## config.mk

```make
export PLATFORM = asap7
export DESIGN_NAME = reg_skid_buffer
export DESIGN_NICKNAME = d
export VERILOG_FILES = /design/src/rtl/reg_skid_buffer.sv
export SDC_FILE = /design/constraint.sdc
export NUM_CORES = 1
export LEC_CHECK = 0
export BUFFER_PORTS_ARGS = -buffer_cell BUFx2_ASAP7_75t_R
export CAP_MARGIN = 30
export CORE_UTILIZATION = 40
export CORNER = WC
export CTS_CLUSTER_DIAMETER = 15
export CTS_CLUSTER_SIZE = 25
export DETAILED_ROUTE_END_ITERATION = 6
export PLACE_DENSITY_LB_ADDON = 0.12
export SLEW_MARGIN = 25
export SYNTH_ARGS = -nofsm -noshare
export SYNTH_HDL_FRONTEND = slang
export SYNTH_SLANG_ARGS = --single-unit
```

## constraint.sdc

```tcl
# times in ps, capacitances in fF
create_clock -name clk -period 400 [get_ports clk]
set_clock_uncertainty 10 [all_clocks]
set_input_delay 80 -clock clk [delete_from_list [all_inputs] [get_ports clk]]
set_output_delay 80 -clock clk [all_outputs]
set_load 1 [all_outputs]
```

## src/rtl/reg_skid_buffer.sv

```systemverilog
// Two-entry registered skid buffer: out_data comes straight from a register and
// in_ready is decoded from state only, so neither side sees a combinational path.
module reg_skid_buffer #(
  parameter int                    DATA_WIDTH  = 4,
  parameter logic [DATA_WIDTH-1:0] RESET_VALUE = '0,
  parameter int                    COUNT_WIDTH = 8
) (
  input  logic                   clk,
  input  logic                   reset,
  input  logic                   in_valid,
  input  logic [DATA_WIDTH-1:0]  in_data,
  output logic                   in_ready,
  output logic                   out_valid,
  output logic [DATA_WIDTH-1:0]  out_data,
  input  logic                   out_ready,
  output logic [1:0]             occupancy,
  output logic [COUNT_WIDTH-1:0] xfer_count
);

  typedef enum logic [1:0] {
    EMPTY = 2'd0,
    ONE   = 2'd1,
    TWO   = 2'd2
  } state_t;

  state_t                 state_reg;
  logic [DATA_WIDTH-1:0]  out_data_reg;
  logic [DATA_WIDTH-1:0]  skid_reg;
  logic [COUNT_WIDTH-1:0] count_reg;
  logic                   in_xfer;
  logic                   out_xfer;

  // reset gates in_ready so nothing is accepted while the block is being cleared
  assign in_ready   = (state_reg != TWO) & ~reset;
  assign out_valid  = (state_reg != EMPTY);
  assign out_data   = out_data_reg;
  assign xfer_count = count_reg;

  assign in_xfer  = in_valid & in_ready;
  assign out_xfer = out_valid & out_ready;

  always_comb begin
    occupancy = 2'd0;
    case (state_reg)
      ONE:     occupancy = 2'd1;
      TWO:     occupancy = 2'd2;
      default: occupancy = 2'd0;
    endcase
  end

  always_ff @(posedge clk) begin
    if (reset) begin
      state_reg    <= EMPTY;
      out_data_reg <= RESET_VALUE;
      skid_reg     <= RESET_VALUE;
      count_reg    <= '0;
    end else begin
      if (out_xfer) begin
        count_reg <= count_reg + COUNT_WIDTH'(1);
      end
      case (state_reg)
        EMPTY: begin
          if (in_xfer) begin
            state_reg    <= ONE;
            out_data_reg <= in_data;
          end
        end
        ONE: begin
          if (in_xfer && !out_xfer) begin
            state_reg <= TWO;
            skid_reg  <= in_data;
          end else if (in_xfer && out_xfer) begin
            out_data_reg <= in_data;
          end else if (out_xfer) begin
            state_reg <= EMPTY;
          end
        end
        TWO: begin
          // the skid word moves up; in_ready is low so no new word arrives here
          if (out_xfer) begin
            state_reg    <= ONE;
            out_data_reg <= skid_reg;
          end
        end
        default: state_reg <= EMPTY;
      endcase
    end
  end

endmodule

```

==> out/results.ini, run 1 <==
[critical_path]
slowest_delay_ps=96
required_ps=310
cp_slowest_cell=DFFHQNx1
path_cells=BUFx6f > AND2x2 > NOR2x1 > BUFx2
crit_type=reg2out
crit_arrival_ps=291
start_kind=flop
reg2reg_from=state_reg[1]
rr_endpoint=out_data[0]
cp_max_fo=13
cp-startpoint=state_reg[0]
reg2regPathDepth=6
endpoint_kind=primary output
rrSetupSlack_ps=35

[pwr]
power_density_nw_per_um2=4450
fin_total_pwr_mw=0.0772
vdd_drop_max_mv=1.24
p_leak_nw=217

[drt]
vias_per_cell=5.45
route.m4.wl_um=19
route.layer.m2.wl_um=108
routed-wl-m3_um=97
ant_nets=0
drtPass1Iterations=2
via_count=1003
wire_per_inst_um=1.29
post-route-drc-count=0
drt_iter0_drc=22
routed_wl_um=237

[timing]
rsz0062_at_grt=no
layout_worst_path_cycle_share_pct=95.3
fin_ws_ps=18.8
slew_headroom_pct=68.8
final.min_clock_period_ps=381
finalSetupTns_ps=0
drv_slew=0
hold_violations=0
tightest_slew_ps=99.8
setup_violations=0
max_freq_mhz=2620

[finish]
largest_reg_flops=8
final_cell_mix=32 x BUFx2, 18 x DFFHQNx1, 17 x INVx1
fillers=192
antenna_cells=0
multi_input_area_um2=7.49
ff_latch_area_um2=5.25
design_area_um2=17.4
synthToLayoutAreaGrowth_pct=21.8
layout_commonest_cell=BUFx2
drive_above_1_share_pct=38.0
nets=152

[clock_tree]
clk_latency_ps=65
clock_sinks=18
postCtsHoldBufs=0
root_buffer=BUFx2
cts_tree=built
clkSlewWorstSetupHoldPaths_ps=45
clockBufferDepth=2
numCtsBuffers=3
htree_levels=1

[floorplanning]
chipWidth_um=7.97
dieArea_um2=63.5
placementRows=21
ioPinCount=24
initial_core_util_pct=42.3
core_um2=33.7
die_h_um=7.97

[run]
drv_cap=0

[synth]
ys_seq_area_share_pct=36.8
synth_ff_type=DFFHQNx1
yosys_warnings=1
syn-num-nets=125
synthCells=117
async_flop_share_pct=0
syn_avg_cell_area_um2=0.122
synth_cell_type_count=24
yosys_register_bits=18
syn_area_um2=14.3

[run_status]
outcome=complete, no violations

[hold_path]
hp-class=in2reg
whs_endpoint=xfer_count[1]
worstHoldStart=reset
hold_depth=2

[grt]
grt_pass1_wl_um=392
grt_overflow=0
grt_pass1_vias=960
grt_util_all_layers_pct=5.00
grt_max_degree=14

[placed_design]
place_area_um2=17.0
place.gp.congestion=0.460
pre_cts_ws_ps=48.0
portBuffers=23
hpwl_um=192

per-stage QoR:
stage / utilization [%] / hold WS (ps) / cells
after CTS: 51.1 / 29.9 / 183
after global routing: 51.6 / 29.0 / 184
after global placement: 50.5 / 83.6 / 180
after detailed placement: 50.5 / 83.3 / 180
final: 51.6 / 31.8 / 184
after floorplan: - / 81.2 / 117
timing repair:
item | in CTS | in global routing
setup buffers | 0 | 1
endpoints found under the setup margin | 0 | 2
gates resized for setup | 0 | 2
cell type report:
cell class,instances,area share (%)
clock buffers,3,1.26
multi-input cells,72,43.2
flip-flops and latches,18,30.2
inverters,18,4.79
well taps,42,7.05
repair buffers,31,13.5
cells by family after synthesis:
| family | synth area share (%) |
|---|---|
| AO/OA/AOI/OAI | 17.7 |
| AND/OR/NAND/NOR | 32.6 |
| flip-flops | 36.8 |
| buffers and inverters | 10.6 |
| XOR/XNOR | 2.25 |
critical path, delay by kind of cell, from the launching register on:
family | cells | cell delay, ps
flops | 1 | 96
buf+inv | 2 | 76
simple gates | 2 | 54
worst max-delay path by stage:
stage / endpoint / slack (ps) / depth (start not counted)
2_1_floorplan: skid_reg[0] / 48 / 6
3_3_place_gp: skid_reg[2] / 50 / 5
3_5_place_dp: skid_reg[1] / 48 / 5
4_1_cts: in_ready / 4 / 4
5_1_grt: in_ready / 7 / 4
6_report: in_ready / 19 / 4
layer usage:
metal  share of wire (%)  global-route usage [%]
M4                   8.0                    1.91
M6                     0                       0
M3                    41                    8.28
M7                     0                       0
M2                    46                    12.1
M5                   5.1                    2.66
Yosys cell counts, drive strengths merged (4+ instances only):
cell	instances	area [um^2]
INV	18	0.831
AO21	5	0.452
OA211	5	0.583
OR4	6	0.612
AND2	6	0.583
NAND2	7	0.612
DFFHQN	18	5.25
OR3	8	0.700
OAI21	5	0.583
BUF	9	0.685
NOR2	6	0.525
AOI21	4	0.467
AND3	11	0.962
power breakdown:
part / switching (mW) / leakage (nW) / internal [mW] / total (mW)
clock network: 0.0118 / 2.83 / 0.00607 / 0.0178
registers: 0.000896 / 46.5 / 0.0436 / 0.0445
logic: 0.00754 / 167 / 0.00718 / 0.0149
Power figures use the tool's default switching activity.
==> inputs of run 2 (changes only) <==
==> constraint.sdc (replaced) <==
# times in ps, capacitances in fF
create_clock -name clk -period 400 [get_ports clk]
set_clock_uncertainty 10 [all_clocks]
set_input_delay 0 -clock clk [delete_from_list [all_inputs] [get_ports clk]]
set_output_delay 0 -clock clk [all_outputs]
set_load 1 [all_outputs]
==> run 2 against run 1 <==
  * First-iteration DRC count fell by 82%
  * Flip-flop and latch count stayed put
  * Maximum frequency hardly changed
  * Routed wire length is 5.5% higher
  * Clock-buffer cell count is 1 higher
  * Utilization rose by 2.7 points
  * Highest routed layer unchanged
==> out/results.ini, run 2 (same netlist as run 1, synthesis figures left out) <==
[floorplanning]
placementRows=21  ; unchanged
die_h_um=7.97  ; unchanged
initial_core_util_pct=42.3  ; unchanged
chipWidth_um=7.97  ; unchanged
ioPinCount=24  ; unchanged
core_um2=33.7  ; unchanged
dieArea_um2=63.5  ; unchanged

[critical_path]
rr_endpoint=out_data[2]
crit_buf_inv=2  ; unchanged
required_ps=439  ; +129 ps
crit_type=reg2reg
reg2reg_from=state_reg[1]
cp-startpoint=state_reg[1]
start_kind=flop
slowest_delay_ps=100  ; +4 ps
cp_max_fo=5  ; -8
reg2regPathDepth=6  ; unchanged
cp_slowest_cell=DFFHQNx1
rrSetupSlack_ps=19  ; -16 ps
endpoint_kind=flop
crit_family=flip-flops
crit_arrival_ps=420  ; +129 ps
cp.depth=6  ; +2
path_cells=BUFx2 > AND2x2 > OA211x2 > OR4x1 > OAI21x1 > BUFx2
crit_path_frequent_cell=BUFx2

[grt]
grt_pass1_vias=1061  ; +11%
grt_pass1_wl_um=438  ; +12%
gr-usage-m2_pct=12.6  ; +0.48 points
grt_use_m4_pct=2.05  ; +0.14 points
grt_overflow=0  ; unchanged
grt.busiest_layer=M2
grt_max_degree=14  ; unchanged
grt_use_m3_pct=9.71  ; +1.4 points
grt_util_all_layers_pct=5.35  ; +0.35 points

[timing]
drv_slew=0  ; unchanged
finalSetupTns_ps=0  ; unchanged
tightest_slew_ps=133  ; +33.3 ps
setup_violations=0  ; unchanged
hold_violations=0  ; unchanged
max_freq_mhz=2620  ; about the same
slew_headroom_pct=58.4  ; -10 points
final.min_clock_period_ps=381  ; +0.162 ps
layout_worst_path_cycle_share_pct=95.4  ; about the same
rsz0062_at_grt=no

[placed_design]
hpwl_um=188  ; -1.8%
dp_cells=178  ; -1.1%
place_area_um2=16.9  ; -0.86%
place.gp.congestion=0.459  ; -0.13%
portBuffers=23  ; unchanged

[clock_tree]
clk_latency_ps=66  ; about the same
cts_tree=built
postCtsSetupRepairBufs=0  ; unchanged
root_buffer=BUFx2
clkSlewWorstSetupHoldPaths_ps=50  ; +5 ps
clock_sinks=18  ; unchanged
numCtsBuffers=3  ; unchanged
htree_levels=1  ; unchanged
clockBufferDepth=2  ; unchanged

[drt]
ant_nets=0  ; unchanged
drt_iter0_drc=4  ; -82%
via_count=1093  ; +9.0%
vias_per_cell=5.55  ; +1.8%
routed_wl_um=250  ; +5.5%
drtPass1Iterations=2  ; unchanged
wire_per_inst_um=1.27  ; -1.5%
post-route-drc-count=0  ; unchanged

[finish]
layout_commonest_cell=BUFx2
fin_cells=197  ; +7.1%
synthToLayoutAreaGrowth_pct=28.2
nets=164  ; +7.9%
largest_reg_flops=8  ; unchanged
antenna_cells=0  ; unchanged
final_cell_mix=45 x BUFx2, 18 x DFFHQNx1, 17 x INVx1
drive_above_1_share_pct=43.2  ; +5.2 points
design_area_um2=18.3  ; +5.3%

[pwr]
fin_total_pwr_mw=0.0836  ; +8.2%
power_density_nw_per_um2=4570  ; +2.8%
vdd_drop_max_mv=1.11  ; -11%
p_leak_nw=229  ; +5.8%

[hold_path]
worstHoldStart=out_ready
hold_depth=4  ; +2
whs_endpoint=xfer_count[0]
hp-class=in2reg

[run]
drv_cap=0  ; unchanged

[run_status]
outcome=complete, no violations

[run 2: worst reg2reg max path, stage by stage (launching register included)]
cell      delay [ps]
DFFHQNx1         100
BUFx2             48
AND2x2            33
OA211x2           60
OR4x1             67
OAI21x1           14
BUFx2             32
[run 2: repair_timing]
item	4_1_cts	5_1_grt
endpoints found under the hold margin	13	0
hold buffers	15	0
gates resized for setup	0	0
[run 2: cell type report]
type	count	area, um^2
clock buffer	4	0.335
fill	197	15.4
inverter	18	0.831
multi-input combinational	72	7.49
sequential	18	5.25
tap	42	1.22
timing repair buffer	43	3.15
[run 2: metal layers]
layer	part of all wire, %	wire length (um)	up-vias
M1	-	-	470
M2	44	111	553
M3	42	106	58
M4	8.8	22	12
M5	4.0	10	0
M6	0	0	0
M7	0	0	-
[run 2: how the worst max path moves through the flow]
| stage | slack, ps | to |
|---|---|---|
| finish | 19 | out_data[2] |
| global route | 10 | out_data[2] |
| CTS | 20 | out_data[2] |
| detailed placement | 50 | skid_reg[2] |
| global placement | 52 | skid_reg[3] |
| floorplan | 48 | skid_reg[0] |
[run 2: through the flow]
| step | worst slack (ps) | hold slack [ps] | util (%) |
|---|---|---|---|
| CTS | 19.9 | 15.8 | 54.3 |
| detailed placement | 49.9 | 48.5 | 50.0 |
| global route | 9.67 | 17.8 | 54.3 |
| floorplan | 47.9 | 4.86 | - |
| finish | 18.6 | 16.5 | 54.3 |
| global placement | 52.2 | 48.4 | 50.0 |
[run 2: power breakdown]
| group | internal [mW] | leakage, nW | total [mW] | switching (mW) |
|---|---|---|---|---|
| clock | 0.00958 | 4.71 | 0.0228 | 0.0132 |
| sequential | 0.0435 | 46.5 | 0.0445 | 0.000893 |
| combinational | 0.00812 | 178 | 0.0163 | 0.00801 |
| total | 0.0612 | 229 | 0.0836 | 0.0221 |
==> inputs of run 3 (changes only) <==
PLACE_DENSITY_LB_ADDON = unset   (was 0.12)
==> run 3 against run 2 <==
  * First-iteration DRC count increased to 6.0 times the previous value
  * Final cell count decreased by 1.5%
  * Largest cell class unchanged
  * Critical path depth unchanged
  * Power decreased by 0.83%
  * Design area decreased by 1.2%
  * Routed wire length increased by 1.6%
  * Worst setup slack improved by 4.7 ps
  * Via count increased by 0.64%
==> out/results.ini, run 3 (same netlist as run 1, synthesis figures left out) <==
[grt]
grt_overflow=0  ; unchanged
grt_util_all_layers_pct=5.39  ; +0.035 points
grt_pass1_wl_um=425  ; -3.0%
grt_max_degree=14  ; unchanged
grt_pass1_vias=1068  ; +0.66%

[pwr]
clkPwrFrac_pct=26.9  ; -0.4 points
power_density_nw_per_um2=4590  ; +0.37%
vdd_drop_max_mv=1.35  ; +22%
power_frac_seq_pct=53.8  ; +0.6 points
p_leak_nw=225  ; -2.0%
p_sw_mw=0.0216  ; -2.3%
switching_share_pct=26.1  ; -0.39 points
power_frac_comb_pct=19.3  ; -0.2 points
internal_power_mw=0.0610  ; -0.29%
fin_total_pwr_mw=0.0829  ; -0.83%

[finish]
final_cell_mix=42 x BUFx2, 18 x DFFHQNx1, 17 x INVx1
antenna_cells=0  ; unchanged
synthToLayoutAreaGrowth_pct=26.7
drive_above_1_share_pct=42.1  ; -1.1 points
fillers=181  ; -8.1%
layout_commonest_cell=BUFx2
nets=161  ; -1.8%
largest_reg_flops=8  ; unchanged

[critical_path]
crit_type=reg2reg
cp_max_fo=5  ; unchanged
reg2regPathDepth=6  ; unchanged
crit_path_frequent_cell=BUFx2
cp.depth=6  ; unchanged
required_ps=438  ; about the same
cp_slowest_cell=DFFHQNx1
slowest_delay_ps=98  ; -2 ps
crit_arrival_ps=415  ; -5 ps
path_cells=BUFx2 > AND2x2 > OA211x2 > OR4x1 > OAI21x1 > BUFx2
start_kind=flop
crit_buf_inv=2  ; unchanged
endpoint_kind=flop
crit_family=simple AND/OR/NAND/NOR gates

[clock_tree]
cts_tree=built
clockBufferDepth=2  ; unchanged
cts_resized=0  ; unchanged
clock_sinks=18  ; unchanged
root_buffer=BUFx2
htree_levels=1  ; unchanged
postCtsHoldBufs=13  ; -2
numCtsBuffers=3  ; unchanged
clkSlewWorstSetupHoldPaths_ps=48  ; about the same
clk_latency_ps=67  ; about the same
postCtsSetupRepairBufs=0  ; unchanged

[drt]
route.m4.wl_um=23  ; +4.5%
routed_wl_um=254  ; +1.6%
routed-wl-m3_um=108  ; +1.9%
via_count=1100  ; +0.64%
drt_iter0_drc=24  ; +20
vias_per_cell=5.67  ; +2.2%
drtPass1Iterations=2  ; unchanged
wire_per_inst_um=1.31  ; +3.2%
route.layer.m2.wl_um=106  ; -4.5%
post-route-drc-count=0  ; unchanged
ant_nets=0  ; unchanged

[hold_path]
hp-class=in2reg
hold_depth=4  ; unchanged

[timing]
slew_headroom_pct=59.3  ; +0.94 points
final.min_clock_period_ps=377  ; -4.70 ps
max_freq_mhz=2650  ; +1.2%
drv_slew=0  ; unchanged
rsz0062_at_grt=no
tightest_slew_ps=130  ; -3.01 ps
finalSetupTns_ps=0  ; unchanged
setup_violations=0  ; unchanged
layout_worst_path_cycle_share_pct=94.2  ; -1.2 points
hold_violations=0  ; unchanged

[placed_design]
hpwl_um=187  ; -1.0%
place.gp.congestion=0.464  ; +1.1%
portBuffers=23  ; unchanged

[floorplanning]
placementRows=21  ; unchanged
core_um2=33.7  ; unchanged
chipWidth_um=7.97  ; unchanged
die_h_um=7.97  ; unchanged
ioPinCount=24  ; unchanged
initial_core_util_pct=42.3  ; unchanged
dieArea_um2=63.5  ; unchanged

[run_status]
outcome=complete, no violations

[run]
drv_cap=0  ; unchanged

==> run 3: tightest hold or removal path: stages <==
cell and delay (ps):
BUFx2 19, BUFx2 28, BUFx2 41, NOR2x1 22
==> run 3: path summary, 6_finish.rpt <==
path	startpoint	slack [ps]	to
max	state_reg[1]	23	out_data[1]
min	reset	7	state_reg[0]
max reg2reg	state_reg[1]	23	out_data[1]
min reg2reg	out_data[3]	85	out_data[3]
==> run 3: layout make-up <==
type                       instances  area [um^2]  area share [%]
tap                               42         1.22            6.78
clock buffer                       4        0.335            1.86
inverter                          18        0.831            4.60
timing repair buffer              40         2.93            16.2
multi-input combinational         72         7.49            41.5
sequential                        18         5.25            29.1
==> run 3: routing by layer <==
metal | up-vias | part of all wire, % | global-route usage, %
M5 | 0 | 5.9 | 3.30
M6 | 0 | 0 | 0
M1 | 464 | - | -
M7 | - | 0 | 0
M2 | 570 | 42 | 12.2
M3 | 51 | 43 | 9.18
M4 | 15 | 9.1 | 2.25
==> run 3: power groups by stage <==
stage,Combinational [mW],Clock (mW),Sequential [mW]
after floorplan,0.0103,0,0.0464
after global placement,0.0143,0,0.0463
after detailed placement,0.0144,0,0.0464
after CTS,0.0161,0.0231,0.0446
after global routing,0.0169,0.0242,0.0446
final,0.0160,0.0223,0.0446
==> run 3: metrics by stage <==
step	utilization, %	hold slack (ps)	setup slack (ps)	std cells	cell area (um^2)
6_report	53.6	6.66	23.3	194	18.1
2_1_floorplan	-	4.86	47.9	117	14.3
3_3_place_gp	49.8	48.4	50.3	177	16.8
4_1_cts	53.6	4.21	23.1	194	18.1
3_5_place_dp	49.8	49.0	47.6	177	16.8
5_1_grt	53.6	5.38	9.42	194	18.1
